===== config.mk =====
export PLATFORM = ihp-sg13g2
export DESIGN_NAME = issue_ctrl
export DESIGN_NICKNAME = d
export VERILOG_FILES = /design/src/rtl/issue_ctrl_pkg.sv /design/src/rtl/issue_ctrl_regfile.sv /design/src/rtl/issue_ctrl.sv
export SDC_FILE = /design/constraint.sdc
export NUM_CORES = 1
export LEC_CHECK = 0
export ABC_CLOCK_PERIOD_IN_PS = 1450
export BUFFER_PORTS_ARGS = -buffer_cell sg13g2_buf_1
export CORE_ASPECT_RATIO = 0.6
export CORE_UTILIZATION = 40
export CTS_CLUSTER_DIAMETER = 30
export CTS_CLUSTER_SIZE = 6
export DETAILED_ROUTE_END_ITERATION = 6
export GPL_ROUTABILITY_DRIVEN = 0
export PLACE_DENSITY_LB_ADDON = 0.08
export SLEW_MARGIN = 40
export SYNTH_ARGS = -nofsm -noshare
export SYNTH_HDL_FRONTEND = slang
export SYNTH_SLANG_ARGS = --single-unit
export TNS_END_PERCENT = 5

===== constraint.sdc =====
create_clock -name clk -period 1.45 [get_ports clk]
set_clock_uncertainty 0.2 [all_clocks]
set_input_delay 0.0725 -clock clk [delete_from_list [all_inputs] [get_ports clk]]
set_output_delay 0.0725 -clock clk [all_outputs]
set_load 0.1 [all_outputs]

===== src/rtl/issue_ctrl_pkg.sv =====
// issue_pkg: opcode values shared with the ALU, sequencer states and instruction field positions.
// rev 1.0
`default_nettype none

package issue_pkg;

  localparam int XLEN   = 32;
  localparam int REG_AW = 4;

  localparam logic [4:0] OP_NOP  = 5'b00000;
  localparam logic [4:0] OP_ADD  = 5'b00100;
  localparam logic [4:0] OP_SUB  = 5'b00101;
  localparam logic [4:0] OP_SHR  = 5'b00110;
  localparam logic [4:0] OP_SHL  = 5'b00111;
  localparam logic [4:0] OP_AND  = 5'b01000;
  localparam logic [4:0] OP_OR   = 5'b01001;
  localparam logic [4:0] OP_XOR  = 5'b01010;
  localparam logic [4:0] OP_OUTW = 5'b01101;
  localparam logic [4:0] OP_HALT = 5'b11111;

  localparam int OPC_HI = 31;
  localparam int OPC_LO = 27;
  localparam int IMMF_B = 26;
  localparam int RD_HI  = 25;
  localparam int RD_LO  = 22;
  localparam int RS_HI  = 21;
  localparam int RS_LO  = 18;
  localparam int RSV_HI = 17;
  localparam int RSV_LO = 16;
  localparam int IMM_HI = 15;
  localparam int IMM_LO = 0;

  typedef enum logic [2:0] {
    FETCH  = 3'd0,
    DECODE = 3'd1,
    EXEC   = 3'd2,
    WB     = 3'd3,
    OUT    = 3'd4,
    RETIRE = 3'd5,
    HALT   = 3'd6
  } state_e;

  function automatic logic is_alu_op(input logic [4:0] op);
    return (op == OP_ADD) || (op == OP_SUB) || (op == OP_SHR) || (op == OP_SHL) ||
           (op == OP_AND) || (op == OP_OR)  || (op == OP_XOR);
  endfunction

endpackage

`default_nettype wire


===== src/rtl/issue_ctrl_regfile.sv =====
// regfile: NREG x 32 registers, two combinational reads, one synchronous write; R0 is never written.
// rev 1.0
`default_nettype none

module regfile
  import issue_pkg::*;
#(
  parameter int NREG = 16
) (
  input  logic              clk,
  input  logic              rst_n,
  input  logic [REG_AW-1:0] ra1_i,
  output logic [XLEN-1:0]   rd1_o,
  input  logic [REG_AW-1:0] ra2_i,
  output logic [XLEN-1:0]   rd2_o,
  input  logic              we_i,
  input  logic [REG_AW-1:0] wa_i,
  input  logic [XLEN-1:0]   wd_i
);

  logic [XLEN-1:0] regs_q [NREG];

  always_ff @(posedge clk) begin
    if (!rst_n) begin
      for (int i = 0; i < NREG; i++) regs_q[i] <= '0;
    end else if (we_i && (wa_i != '0)) begin
      regs_q[wa_i] <= wd_i;
    end
  end

  // R0 stays at its reset value of zero since writes to it are suppressed
  assign rd1_o = regs_q[ra1_i];
  assign rd2_o = regs_q[ra2_i];

endmodule

`default_nettype wire


===== src/rtl/issue_ctrl.sv =====
// issue_ctrl: fetch/decode/issue sequencer driving an external ALU, with output port and HALT.
// Optional retired-instruction counter enabled by ISSUE_CTRL_RETIRE_CNT_EN. rev 1.0
`default_nettype none

module issue_ctrl
  import issue_pkg::*;
#(
  parameter int PC_W = 16,
  parameter int NREG = 16
) (
  input  logic            clk,
  input  logic            rst_n,
  output logic            imem_req,
  output logic [PC_W-1:0] imem_addr,
  input  logic            imem_valid,
  input  logic [31:0]     imem_data,
  output logic            alu_en,
  output logic            alu_has_imm,
  output logic [4:0]      alu_opcode,
  output logic [31:0]     alu_x1,
  output logic [31:0]     alu_x2,
  output logic [15:0]     alu_imm,
  input  logic [31:0]     alu_y,
  output logic            out_valid,
  output logic [31:0]     out_data,
  input  logic            out_ready,
  output logic            halted,
`ifdef ISSUE_CTRL_RETIRE_CNT_EN
  output logic [31:0]     retired_cnt,
`endif
  output logic            illegal
);

  state_e            state_q;
  logic [PC_W-1:0]   pc_q, pc_d;
  logic [4:0]        opc_q;
  logic              immf_q;
  logic [REG_AW-1:0] rd_q, rs_q;
  logic [15:0]       imm_q;
  logic [XLEN-1:0]   x1_q, x2_q, res_q;
  logic              imem_req_q, alu_en_q, out_valid_q, halted_q, illegal_q;
  logic [XLEN-1:0]   rf_rs, rf_rd;
  logic              rf_we;
  logic              unused_rsvd;

  assign unused_rsvd = ^imem_data[RSV_HI:RSV_LO];
  assign pc_d        = pc_q + {{(PC_W-1){1'b0}}, 1'b1};
  assign rf_we       = (state_q == WB);

  regfile #(.NREG(NREG)) u_rf (
    .clk   (clk),
    .rst_n (rst_n),
    .ra1_i (rs_q),
    .rd1_o (rf_rs),
    .ra2_i (rd_q),
    .rd2_o (rf_rd),
    .we_i  (rf_we),
    .wa_i  (rd_q),
    .wd_i  (res_q)
  );

  always_ff @(posedge clk) begin
    if (!rst_n) begin
      state_q     <= FETCH;
      pc_q        <= '0;
      opc_q       <= '0;
      immf_q      <= 1'b0;
      rd_q        <= '0;
      rs_q        <= '0;
      imm_q       <= '0;
      x1_q        <= '0;
      x2_q        <= '0;
      res_q       <= '0;
      imem_req_q  <= 1'b1;
      alu_en_q    <= 1'b0;
      out_valid_q <= 1'b0;
      halted_q    <= 1'b0;
      illegal_q   <= 1'b0;
    end else begin
      case (state_q)
        FETCH: begin
          if (imem_valid) begin
            opc_q      <= imem_data[OPC_HI:OPC_LO];
            immf_q     <= imem_data[IMMF_B];
            rd_q       <= imem_data[RD_HI:RD_LO];
            rs_q       <= imem_data[RS_HI:RS_LO];
            imm_q      <= imem_data[IMM_HI:IMM_LO];
            imem_req_q <= 1'b0;
            state_q    <= DECODE;
          end
        end
        DECODE: begin
          x1_q <= rf_rs;
          x2_q <= rf_rd;
          if (is_alu_op(opc_q)) begin
            alu_en_q <= 1'b1;
            state_q  <= EXEC;
          end else if (opc_q == OP_OUTW) begin
            out_valid_q <= 1'b1;
            state_q     <= OUT;
          end else if (opc_q == OP_HALT) begin
            halted_q <= 1'b1;
            state_q  <= HALT;
          end else begin
            if (opc_q != OP_NOP) illegal_q <= 1'b1;
            state_q <= RETIRE;
          end
        end
        EXEC: begin
          res_q    <= alu_y;
          alu_en_q <= 1'b0;
          state_q  <= WB;
        end
        WB: state_q <= RETIRE;
        OUT: begin
          // word and valid stay frozen until the consumer takes them
          if (out_ready) begin
            out_valid_q <= 1'b0;
            state_q     <= RETIRE;
          end
        end
        RETIRE: begin
          pc_q       <= pc_d;
          imem_req_q <= 1'b1;
          state_q    <= FETCH;
        end
        HALT: state_q <= HALT;
        default: state_q <= FETCH;
      endcase
    end
  end

`ifdef ISSUE_CTRL_RETIRE_CNT_EN
  logic [31:0] retired_q;

  always_ff @(posedge clk) begin
    if (!rst_n) begin
      retired_q <= '0;
    end else if ((state_q == RETIRE) || ((state_q == DECODE) && (opc_q == OP_HALT))) begin
      retired_q <= retired_q + 32'd1;
    end
  end

  assign retired_cnt = retired_q;
`endif

  assign imem_req    = imem_req_q;
  assign imem_addr   = pc_q;
  assign alu_en      = alu_en_q;
  assign alu_has_imm = immf_q;
  assign alu_opcode  = opc_q;
  assign alu_x1      = x1_q;
  assign alu_x2      = x2_q;
  assign alu_imm     = imm_q;
  assign out_valid   = out_valid_q;
  assign out_data    = x2_q;
  assign halted      = halted_q;
  assign illegal     = illegal_q;

endmodule

`default_nettype wire


======== Word-level counts from Yosys, hierarchy flattened ========
Memories as Yosys holds them, arrays and structs flattened. A register that Yosys moved wholly into a read port is not among the register bits.
Index checks and enable logic that the tools add are counted.
operators by class
  add/sub/neg operators ................... 1
  equal/unequal tests ..................... 20
  muxes and demuxes ....................... 21
  bitwise gates (word level) .............. 3
  reduce and logical (&&, ||, !) cells .... 23
operators with widths
  operator               number
  $mux 32                1
  $reduce_or 32->1       1
  $eq 5x3->1 const B     4
  $eq 5x4->1 const B     4
  $pmux 3 s6             1
  $add 16x1->16 const B  1
  $mux 1                 10
  $ne 2x2->1 const B     5
  $eq 3x3->1 const B     3
  $mux 3                 3
  $reduce_and 2->1       4
  $reduce_and 4->1       2
  $eq 3x2->1 const B     2
  $logic_or 1x1->1       6
  $pmux 1 s2             3
  $reduce_bool 2->1      3
  $eq 5x5->1 const B     1
  $reduce_and 5->1       1
  $reduce_bool 5->1      1
  $mux 2                 2
  $mux 4                 1
  $reduce_bool 4->1      1
  $eq 3x1->1 const B     1
  $logic_not 3->1        1
  3 further kinds        6
storage, ports and cells
  register bits after elaboration ......... 86
  memory bits (writable) .................. 512
  input bits .............................. 68
  output and inout port bits .............. 139
  logic and storage cells ................. 82
  memories kept ........................... 1
memory list
  memory       depth  width  read ports  clocked after Yosys merged registers in  wr ports  RTL line                  source
  u_rf.regs_q  16     32     2           2                                        16        issue_ctrl_regfile.sv:21  logic [XLEN-1:0] regs_q [NREG];

======== Logic depth before layout (Yosys ltp) ========
Gate-level depths: netlist of run 1.
  word-level depth ........................ 9
  gate-level depth with buffers ........... 9
  mapped depth without buffers ............ 5

======== Hierarchy ========
From an unflattened synthesis of run 1, not the netlist that was laid out.
second synthesis, totals
  cells, all modules ...................... 3670
  area total of the unflattened synthesis .. 64798.0 µm²
by module, submodules not included
  module      times used  cells each  area each (µm²)  seq. area each (µm²)
  regfile     1           2967        52320.4          23514.6
  issue_ctrl  1           703         12477.6          7348.3

======== Worst setup path before layout of run 1 ========
No wires, ideal clock.
  kind .................................... register to register
  start point ............................. register pc_q[0] (netlist: imem_addr[0])
  end point ............................... register pc_q[15] (netlist: imem_addr[15])
  arrival time ............................ 1380 ps
  path slack .............................. -248 ps
  cell stages (with the launch flop) ...... 8
  path buffers ............................ 2
  period minus slack after synthesis ...... 1698 ps
  cell sequence ........................... dfrbpq_1 and2_1 buf_2 nand4_1 buf_4 nor3_2 nand4_1 mux2_1
on the way
  cells in the longest elaborated chain, start to end .. 1
RTL lines
  element                 RTL line           source
  from (decl)             issue_ctrl.sv:35   logic [PC_W-1:0] pc_q, pc_d;
  from (signal assigned)  issue_ctrl.sv:123  pc_q <= pc_d;
  $add 16x1->16           issue_ctrl.sv:47   assign pc_d = pc_q + {{(PC_W-1){1'b0}}, 1'b1};
No other way between the ends.
A chain may end at the register's enable or synchronous reset.

==> summary.txt, run 1 <==
Routing
  – Metal3 routed WL: 81.7 mm
  – DR vias: 29200
  – Starting DRT DRC Count: 1414
  – Top sig layer: Metal5
  – Metal4 WL: 2.24 mm
  – DRC: 0
  – Post-DR wirelength/cell: 32.2 µm
  – Vias per cell: 5.69
  – DR pass1 iterations: 5
  – Post-route ant nets: 0
  – WL final: 165 mm
  – Metal2 WL: 81.2 mm

Yosys
  – Area contributors post-synth: dfrbpq_1 (49%), nand2_1 (12%), mux4_1 (11%)
  – Cell Area, Synth: 62400 µm²
  – Synth Flop Type: dfrbpq_1
  – Synthesis Warnings: 1
  – Avg Cell Area, Syn: 17.7 µm²
  – Cell count after synthesis: 3518
  – Area leader, netlist: dfrbpq_1
  – Seq/Total Area, Yosys: 0.495
  – Register bit count reported by yosys: 630
  – Post-synthesis cell type count: 32
  – Share of the synthesized area in the top cell type: 0.495

Floorplanning
  – Initial core utilization: 0.405
  – Number of cell rows: 80
  – Core Region: 154000 µm²
  – Die Y: 341 µm
  – N_taps: 0
  – Total I/O pin count: 207
  – Die Area: 186000 µm²
  – Die width: 545 µm

STA
  – RSZ-0062 raised after global routing: true
  – Pins over their fanout limit: 1
  – Slew headroom: 0.814
  – # setup viols final: 133
  – Final Max Tran Viols: 0
  – Fin. Hold Viols: 0
  – Worst setup margin: -0.0738 ns
  – Fin crit share: 1.05
  – Worst-Margin Slew: 0.466 ns
  – Final Critical Period: 1.52 ns
  – Fmax: 656 MHz

Worst setup path
  – CP required: 1.53 ns
  – WS Path Type: flip-flop to flip-flop
  – RR Endpoint: u_rf.regs_q[12][13]$_SDFFCE_PN0P_
  – Reg-to-reg startpoint: rd_q[0]$_SDFFE_PN0P_
  – CP Max Fanout: 8
  – Reg2Reg Depth: 8
  – Worst R2R Setup Slack: -0.07 ns
  – Crit path DAT: 1.61 ns
  – CP Capture Type: flip-flop
  – Critical Path Start Type: flip-flop

Clock tree
  – Clk slew on worst S/H paths: 0.02 ns
  – CTS buffer count: 216
  – TritonCTS clock tree: done
  – H-tree depth: 5
  – Clk root buf: buf_16
  – Longest Clk Path Bufs: 4
  – Clock Latency Late Sink: 0.43 ns
  – CTS sink cnt: 630

GRT
  – Gr ovfl total: 0
  – Initial antenna violation count: 0
  – First-pass GRT wire length: 239 mm
  – Maximum number of pins on one net before global-route repair: 17
  – Number of global-route vias before repair: 30500
  – Gr usage total: 0.112

Placement
  – Hpwl dp: 125 mm
  – Placed cell areas: 74700 µm²
  – I/O Buffers: 204

Finish
  – Share of layout cells above drive strength 1: 0.189
  – Antenna diodes: 0
  – Most frequent cells in the layout: nand2_1 (912), tiehi (630), dfrbpq_1 (611)
  – Final Core Density: 0.591
  – Final instance area: 91000 µm²
  – Most common cell after layout, fill and taps aside: nand2_1
  – Layout Nets: 5075
  – Area Overhead vs Synth: 45.9%

Job
  – Max_cap viols: 0

Pwr
  – P_leak: 4770 nW
  – Psw: 12.3 mW
  – Internal power: 50.9 mW
  – Clock Power Share: 0.519
  – Sw frac: 0.195
  – Comb pwr share: 0.098
  – Power Total: 63.2 mW
  – Reg power frac: 0.384
  – VDD IR-drop max: 30.4 mV
  – Power per cell area: 695 nW/µm²

Status
  – Failing checks: max-fanout violations, negative setup slack
  – Status: finished with violations

Worst hold path
  – Min-delay src: rst_n
  – Worst Hold End: u_rf.regs_q[14][25]$_SDFFCE_PN0P_
  – Hold depth: 6
  – HP Class: input pin to flip-flop
## synth_stat cells (2+ instances only)
library cell  number
o21ai_1          607
or3_1             19
nor4_1            16
buf_1            205
a221oi_1          51
dfrbpq_1         630
a22oi_1           50
and2_1            40
a21oi_1           92
xor2_1             2
nand4_1            5
inv_1             10
buf_4             98
nor3_1            17
nand2_1         1020
nor2_1            76
and3_1             4
nor4_2             2
mux2_1           122
buf_2            112
nand2b_1          85
or2_1              3
nand3_1           17
xnor2_1           12
nor2b_1           26
mux4_1           184
buf_8              8
## critical path: stages (launching register included)
cell and delay [ns]:
dfrbpq_2 0.21, buf_16 0.10, buf_1 0.09, nor4_2 0.20, and3_2 0.26, buf_8 0.14
buf_8 0.10, nand2_1 0.06, o21ai_1 0.05
## final cells by class
type	count	area, µm²
clock inverters	94	666
clock buffers	254	10800
inverters	10	54.4
tie cells	630	4570
flip-flops and latches	630	30900
multi-input cells	2454	27900
repair buffers	1065	16100
fillers	7846	63000
## worst max-delay path by stage
stage	cells after the start	slack (ns)	from	endpoint
floorplan	7	-0.06	imem_addr[0]$_SDFFE_PN0P_	imem_addr[15]$_SDFFE_PN0P_
global route	8	-0.13	state_q[0]$_SDFFE_PN0P_	u_rf.regs_q[6][17]$_SDFFCE_PN0P_
global placement	7	-0.18	rd_q[3]$_SDFFE_PN0P_	u_rf.regs_q[13][7]$_SDFFCE_PN0P_
detailed placement	7	-0.53	rd_q[1]$_SDFFE_PN0P_	alu_x2[3]$_SDFFE_PN0P_
CTS	7	-0.07	state_q[1]$_SDFFE_PN0P_	u_rf.regs_q[10][20]$_SDFFCE_PN0P_
finish	8	-0.07	rd_q[0]$_SDFFE_PN0P_	u_rf.regs_q[12][13]$_SDFFCE_PN0P_
## metal layers
metal   track usage  vias up
Metal2        0.245    13500
Metal4     0.000312       11
Metal3        0.207      346
Metal1            -    15400
Metal5            0        -
## power groups by stage
stage | combinational, mW | sequential (mW) | clock (mW)
after global routing | 6.45 | 24.3 | 33.8
after global placement | 5.72 | 24.4 | 0
after CTS | 6.03 | 24.3 | 32.9
after detailed placement | 5.72 | 24.4 | 0
after floorplan | 3.04 | 25.2 | 0
final | 6.17 | 24.3 | 32.8
## registers in the layout, indices dropped and copies added (netlist names), 3 cells and up
| register | cells |
|---|---|
| u_rf.regs_q | 480 |
| alu_imm | 16 |
| imem_addr | 16 |
| alu_opcode | 5 |
| res_q | 32 |
| alu_x2 | 32 |
| rs_q | 4 |
| state_q | 3 |
| rd_q | 4 |
| alu_x1 | 32 |
## cell families after synthesis
logic type | count (synthesis) | share of synthesized area
simple gates | 1333 | 0.165
compound gates | 801 | 0.122
flops | 630 | 0.495
buf+inv | 433 | 0.0669
mux | 306 | 0.148
xor+xnor | 14 | 0.00326
other cells | 1 | 0.000116
## through the flow
stage / worst slack, ns / instances / hold WS [ns] / TNS (ns)
after floorplan: -0.0643 / 4147 / -0.0221 / -0.484
after global placement: -0.183 / 4630 / 0.0394 / -33.15
after detailed placement: -0.525 / 4637 / 0.0425 / -39.02
after CTS: -0.0665 / 5118 / 0.00348 / -2.71
after global routing: -0.131 / 5137 / 0.0173 / -17.11
final: -0.0738 / 5137 / 0.0879 / -3.67
## what timing repair did
action,CTS,global route
setup buffers,21,21
resized for setup,120,235
hold endpoints to repair,69,0
endpoints found under the setup margin,528,502
hold buffers,112,0
pin swaps,28,34
(Power assumes the default switching activity.)
==> run 2: changes to the inputs <==
--- a/config.mk
+++ b/config.mk
@@ -8,6 +8,7 @@
 export ABC_CLOCK_PERIOD_IN_PS = 1450
 export BUFFER_PORTS_ARGS = -buffer_cell sg13g2_buf_1
 export CORE_ASPECT_RATIO = 0.6
+export CORE_MARGIN = 20
 export CORE_UTILIZATION = 40
 export CTS_CLUSTER_DIAMETER = 30
 export CTS_CLUSTER_SIZE = 6
==> run 2 against run 1 <==
Effect of this change:
- the flow still finishes with violations (max-fanout violations, negative setup slack)
- non-clock buffer count decreased by 3
- worst setup slack worse by 0.059 ns
- critical path type unchanged
- register-to-register slack lost 0.06 ns
- critical endpoint is now alu_x2[31]$_SDFFE_PN0P_
- first-iteration DRC count is 9.5% lower
- critical path depth increased by 1
- highest routed layer unchanged
- wire length decreased by 0.34%
- via count shrank 0.30%
- count of clock-buffer cells in the layout up 9
==> summary.txt, run 2 (synthesized netlist as in run 1, its figures left out) <==
STA
  – Pins over their fanout limit: 1 (unchanged)
  – Final Max Tran Viols: 0 (unchanged)
  – Slew headroom: 0.801 (-0.0128)
  – Worst-Margin Slew: 0.498 ns (+0.0321 ns)
  – Fmax: 632 MHz (-3.7%)
  – Fin. Hold Viols: 0 (unchanged)
  – Worst setup margin: -0.132 ns (-0.0586 ns)
  – Fin crit share: 1.09 (+0.0404)
  – # setup viols final: 299 (+120%)
  – RSZ-0062 raised after global routing: true
  – Final Critical Period: 1.58 ns (+0.0586 ns)

Worst setup path
  – CP required: 1.54 ns (about the same)
  – Reg2Reg Depth: 9 (+1)
  – Reg-to-reg startpoint: rd_q[1]$_SDFFE_PN0P_
  – CP endpoint: alu_x2[31]$_SDFFE_PN0P_
  – WS Path Type: flip-flop to flip-flop
  – CP Max Fanout: 8 (unchanged)
  – Critical Path Start Type: flip-flop
  – Crit path launch: rd_q[1]$_SDFFE_PN0P_
  – Worst R2R Setup Slack: -0.13 ns (-0.06 ns)
  – RR Endpoint: alu_x2[31]$_SDFFE_PN0P_
  – CP Capture Type: flip-flop
  – Crit path DAT: 1.68 ns (+0.07 ns)

Finish
  – Filler cell count: 7862 (+0.20%)
  – Layout Nets: 5078 (+0.059%)
  – Most frequent cells in the layout: nand2_1 (864), tiehi (630), dfrbpq_1 (613)
  – Antenna diodes: 0 (unchanged)
  – Final non-filler cell total: 5145 (+0.16%)
  – Share of layout cells above drive strength 1: 0.194 (+0.00495)
  – Max FFs per register: 480 (unchanged)
  – Sequential cell area: 30900 µm² (about the same)
  – Final Core Density: 0.590 (about the same)
  – Area of the multi-input gates: 28100 µm² (+0.86%)
  – Area Overhead vs Synth: 45.8% (about the same)
  – Largest reg by FF count: u_rf.regs_q
  – Most common cell after layout, fill and taps aside: nand2_1

GRT
  – Maximum number of pins on one net before global-route repair: 17 (unchanged)
  – Gr ovfl total: 0 (unchanged)
  – Initial antenna violation count: 1 (+1)
  – First-pass GRT wire length: 239 mm (about the same)
  – Number of global-route vias before repair: 30400 (-0.30%)
  – Gr usage total: 0.110 (-0.00284)

Clock tree
  – TritonCTS clock tree: done
  – Longest Clk Path Bufs: 4 (unchanged)
  – Clock Latency Late Sink: 0.43 ns (about the same)
  – Clk root buf: buf_16
  – Clk slew on worst S/H paths: 0.02 ns (about the same)
  – CTS sink cnt: 630 (unchanged)
  – H-tree depth: 5 (unchanged)
  – CTS buffer count: 222 (+2.8%)

Pwr
  – P_leak: 4770 nW (about the same)
  – Power per cell area: 707 nW/µm² (+1.8%)
  – VDD IR-drop max: 25.6 mV (-16%)

Floorplanning
  – Die Area: 190000 µm² (+2.4%)
  – Total I/O pin count: 207 (unchanged)
  – Initial core utilization: 0.405 (unchanged)
  – N_taps: 0 (unchanged)
  – Number of cell rows: 80 (unchanged)
  – Die width: 550 µm (+0.92%)
  – Core Region: 154000 µm² (unchanged)
  – Die Y: 346 µm (+1.5%)

Routing
  – DRC: 0 (unchanged)
  – DR vias: 29100 (-0.30%)
  – DR pass1 iterations: 5 (unchanged)
  – WL final: 165 mm (-0.34%)
  – Vias per cell: 5.66 (-0.45%)
  – Post-route ant nets: 0 (unchanged)
  – Starting DRT DRC Count: 1279 (-9.5%)
  – Post-DR wirelength/cell: 32.0 µm (-0.49%)

Job
  – Max_cap viols: 0 (unchanged)

Status
  – Status: finished with violations
  – Failing checks: max-fanout violations, negative setup slack

Placement
  – Hpwl dp: 125 mm (about the same)
  – I/O Buffers: 204 (unchanged)
  – Placed insts: 4644 (+0.15%)
  – DP Worst Slack: -0.273 ns (+0.252 ns)

Worst hold path
  – HP Class: flip-flop to flip-flop
run 2: worst max-delay path: stages, from the launching register on:
cell and delay, ns:
dfrbpq_2 0.19, buf_8 0.09, buf_4 0.12, buf_8 0.10, mux4_1 0.14, nand2b_1 0.05, o21ai_1 0.05, a221oi_1 0.28
buf_2 0.18, a21oi_1 0.06
run 2: layer usage:
metal | vias to the layer above | wire (µm) | part of all wire | global-route usage
Metal2 | 13400 | 80700 | 0.49 | 0.239
Metal3 | 368 | 81100 | 0.49 | 0.201
Metal5 | - | 47 | 0.00029 | 0
Metal1 | 15400 | - | - | -
Metal4 | 2 | 2700 | 0.016 | 0.000367
run 2: worst min path at each step:
stage	startpoint	endpoint	cells past startpoint	slack [ns]
2_1_floorplan	alu_y[31]	res_q[31]$_SDFFE_PN0P_	2	-0.02
3_3_place_gp	alu_y[12]	res_q[12]$_SDFFE_PN0P_	3	0.04
3_5_place_dp	alu_y[18]	res_q[18]$_SDFFE_PN0P_	3	0.04
4_1_cts	imem_data[31]	alu_opcode[4]$_SDFFE_PN0P_	4	0.02
5_1_grt	imem_data[31]	alu_opcode[4]$_SDFFE_PN0P_	4	0.04
6_report	illegal$_SDFFE_PN0P_	illegal$_SDFFE_PN0P_	2	0.08
run 2: final cells by class:
type	instances	share of cell area
tie	630	0.0503
sequential	630	0.340
multi-input combinational	2454	0.309
clock inverter	96	0.00736
inverter	10	0.000619
timing repair buffer	1062	0.168
clock buffer	263	0.124
run 2: stage by stage:
step / setup TNS [ns] / cell area [µm²] / power, mW / hold WS (ns)
floorplan: -0.484 / 67000 / 28.3 / -0.0221
finish: -11.81 / 90900 / 64.3 / 0.0772
CTS: -25.15 / 88800 / 64.3 / 0.0230
detailed placement: -63.55 / 74300 / 30.1 / 0.0400
global placement: -63.69 / 74300 / 30.1 / 0.0426
global route: -61.32 / 90900 / 65.7 / 0.0366
run 2: timing repair:
action                                  in CTS  in global routing
setup buffers                               13                 18
pin swaps                                    6                 40
hold endpoints to repair                    78                  0
endpoints found under the setup margin     472                624
hold buffers                               111                  0
resized for setup                           66                330
run 2: report_power, final:
part | switching (mW) | internal [mW]
sequential | 0.237 | 24.0
combinational | 3.40 | 2.63
clock | 8.85 | 25.2
total | 12.5 | 51.8
==> run 3: changes to the inputs <==
--- a/config.mk
+++ b/config.mk
@@ -8,7 +8,7 @@
 export ABC_CLOCK_PERIOD_IN_PS = 1450
 export BUFFER_PORTS_ARGS = -buffer_cell sg13g2_buf_1
 export CORE_ASPECT_RATIO = 0.6
-export CORE_MARGIN = 20
+export CORE_MARGIN = 24
 export CORE_UTILIZATION = 40
 export CTS_CLUSTER_DIAMETER = 30
 export CTS_CLUSTER_SIZE = 6
==> run 3 against run 2 <==
Effect of this change:
- the flow still finishes with violations (max-fanout violations, negative setup slack)
- critical path depth did not move
- register-to-register slack got worse by 0.05 ns
- die area is 3.8% higher
- worst setup slack got worse by 0.046 ns
- sequential share of layout area about the same
- first-iteration DRC count up 9.4%
- hold slack improved by 0.0038 ns
- final area about the same
- clock power is 2% higher
- largest cell class unchanged
==> summary.txt, run 3 (synthesized netlist as in run 1, its figures left out) <==
Status
  – Status: finished with violations
  – Failing checks: max-fanout violations, negative setup slack

Worst setup path
  – WP buf/inv: 4 (unchanged)
  – CP top delay family: buffers and inverters
  – WS Path Type: flip-flop to flip-flop
  – Reg-to-reg startpoint: rd_q[0]$_SDFFE_PN0P_
  – CP required: 1.55 ns (about the same)
  – Critical Path Start Type: flip-flop
  – Worst R2R Setup Slack: -0.18 ns (-0.05 ns)
  – CP max stage delay: 0.25 ns (-0.03 ns)
  – CP Max Fanout: 8 (unchanged)
  – Slowest CP cell: mux4_1
  – CP Cell Sequence: buf_4 -> buf_16 -> buf_8 -> mux4_1 -> nand2b_1 -> o21ai_1 -> a221oi_1 -> buf_2 -> a21oi_1
  – RR Endpoint: alu_x2[20]$_SDFFE_PN0P_
  – Crit path DAT: 1.73 ns (+0.05 ns)
  – CP Capture Type: flip-flop
  – Reg2Reg Depth: 9 (unchanged)

GRT
  – Initial antenna violation count: 0 (-1)
  – Gr usage total: 0.107 (-0.00258)
  – Number of global-route vias before repair: 30500 (+0.062%)
  – First-pass GRT wire length: 241 mm (+1.0%)
  – Maximum number of pins on one net before global-route repair: 17 (unchanged)
  – Gr ovfl total: 0 (unchanged)

Floorplanning
  – Total I/O pin count: 207 (unchanged)
  – Die Y: 354 µm (+2.3%)
  – Die Area: 197000 µm² (+3.8%)
  – Core Region: 154000 µm² (about the same)
  – Die width: 558 µm (+1.5%)
  – Number of cell rows: 80 (unchanged)
  – N_taps: 0 (unchanged)
  – Initial core utilization: 0.405 (about the same)

Routing
  – Metal4 WL: 2.30 mm (-15%)
  – Starting DRT DRC Count: 1399 (+9.4%)
  – DR pass1 iterations: 4 (-1)
  – DRC: 0 (unchanged)
  – Post-route ant nets: 0 (unchanged)
  – Post-DR wirelength/cell: 32.3 µm (+1.1%)
  – Metal2 WL: 80.6 mm (-0.14%)
  – Metal3 routed WL: 83.3 mm (+2.7%)
  – Top sig layer: Metal5
  – WL final: 166 mm (+1.1%)
  – Vias per cell: 5.66 (about the same)
  – DR vias: 29100 (-0.096%)

Placement
  – DP Worst Slack: -0.467 ns (-0.194 ns)
  – I/O Buffers: 204 (unchanged)
  – Hpwl dp: 127 mm (+1.8%)
  – Placed cell areas: 74400 µm² (+0.13%)

STA
  – Final Max Tran Viols: 0 (unchanged)
  – Final Critical Period: 1.63 ns (+0.0462 ns)
  – Fin crit share: 1.12 (+0.0318)
  – Sum Neg Setup Slack: -34.65 ns (-22.84 ns)
  – Worst setup margin: -0.179 ns (-0.0462 ns)
  – Pins over their fanout limit: 1 (unchanged)
  – Fmax: 614 MHz (-2.8%)
  – Worst-Margin Slew: 0.460 ns (-0.0383 ns)
  – RSZ-0062 raised after global routing: true
  – Slew headroom: 0.817 (+0.0153)
  – Fin. Hold Viols: 0 (unchanged)
  – # setup viols final: 489 (+64%)
  – WHS: 0.0809 ns (+0.00376 ns)

Finish
  – Final Core Density: 0.590 (about the same)
  – Most frequent cells in the layout: nand2_1 (898), tiehi (630), dfrbpq_1 (615)
  – Most common cell after layout, fill and taps aside: nand2_1
  – Antenna diodes: 0 (unchanged)
  – Largest reg by FF count: u_rf.regs_q
  – Area Overhead vs Synth: 45.9% (about the same)
  – Max FFs per register: 480 (unchanged)
  – Layout Nets: 5073 (-0.098%)
  – Final instance area: 91000 µm² (about the same)
  – Share of layout cells above drive strength 1: 0.182 (-0.0118)

Pwr
  – Power per cell area: 714 nW/µm² (+1.1%)
  – VDD IR-drop max: 19.4 mV (-24%)
  – P_leak: 4780 nW (+0.16%)

Job
  – Max_cap viols: 0 (unchanged)

Worst hold path
  – Min-delay src: illegal$_SDFFE_PN0P_
  – Worst Hold End: illegal$_SDFFE_PN0P_
  – HP Class: flip-flop to flip-flop
  – Hold depth: 2 (unchanged)

Clock tree
  – Longest Clk Path Bufs: 4 (unchanged)
  – H-tree depth: 5 (unchanged)
  – Clk slew on worst S/H paths: 0.02 ns (about the same)
  – Clock Latency Late Sink: 0.43 ns (about the same)
  – CTS sink cnt: 630 (unchanged)
  – CTS buffer count: 224 (+0.90%)
  – TritonCTS clock tree: done
  – Clk root buf: buf_16
run 3: stage by stage:
step | total power, mW | std cells
global placement | 30.2 | 4640
CTS | 65.2 | 5132
finish | 65.0 | 5144
detailed placement | 30.2 | 4640
global route | 66.4 | 5144
floorplan | 28.3 | 4147
run 3: cell type report:
type	count	area (µm²)
fillers	7888	63100
repair buffers	1055	15400
tie cells	630	4570
clock buffers	272	11600
flip-flops and latches	630	30900
clock inverters	93	628
multi-input cells	2454	27900
inverters	10	54.4
run 3: what timing repair did:
item,CTS,global route
setup buffers,16,14
setup endpoints to repair,579,563
hold buffers,111,0
hold endpoints to repair,72,0
resized for setup,244,95
pin swaps,37,10
run 3: tightest hold or removal path, stage by stage (launching register included):
cell and delay, ns:
dfrbpq_1 0.17, a21oi_1 0.05, nor2_1 0.03
run 3: worst max-delay path by stage:
| stage | startpoint | to | slack (ns) | depth (start not counted) |
|---|---|---|---|---|
| after CTS | rd_q[1]$_SDFFE_PN0P_ | u_rf.regs_q[2][5]$_SDFFCE_PN0P_ | -0.18 | 10 |
| after floorplan | imem_addr[0]$_SDFFE_PN0P_ | imem_addr[15]$_SDFFE_PN0P_ | -0.06 | 7 |
| after global routing | state_q[0]$_SDFFE_PN0P_ | u_rf.regs_q[4][21]$_SDFFCE_PN0P_ | -0.24 | 9 |
| after global placement | state_q[0]$_SDFFE_PN0P_ | u_rf.regs_q[1][31]$_SDFFCE_PN0P_ | -0.49 | 7 |
| after detailed placement | state_q[0]$_SDFFE_PN0P_ | u_rf.regs_q[1][31]$_SDFFCE_PN0P_ | -0.47 | 7 |
| final | rd_q[0]$_SDFFE_PN0P_ | alu_x2[20]$_SDFFE_PN0P_ | -0.18 | 9 |
run 3: power by group:
part	internal [mW]	switching, mW	total (mW)
Sequential	24.0	0.202	24.2
Combinational	2.65	3.45	6.10
Clock	25.8	8.89	34.7
run 3: routing by layer:
layer | track usage | up-vias
Metal5 | 0 | -
Metal4 | 0.000334 | 5
Metal2 | 0.230 | 13400
Metal1 | - | 15400
Metal3 | 0.199 | 364
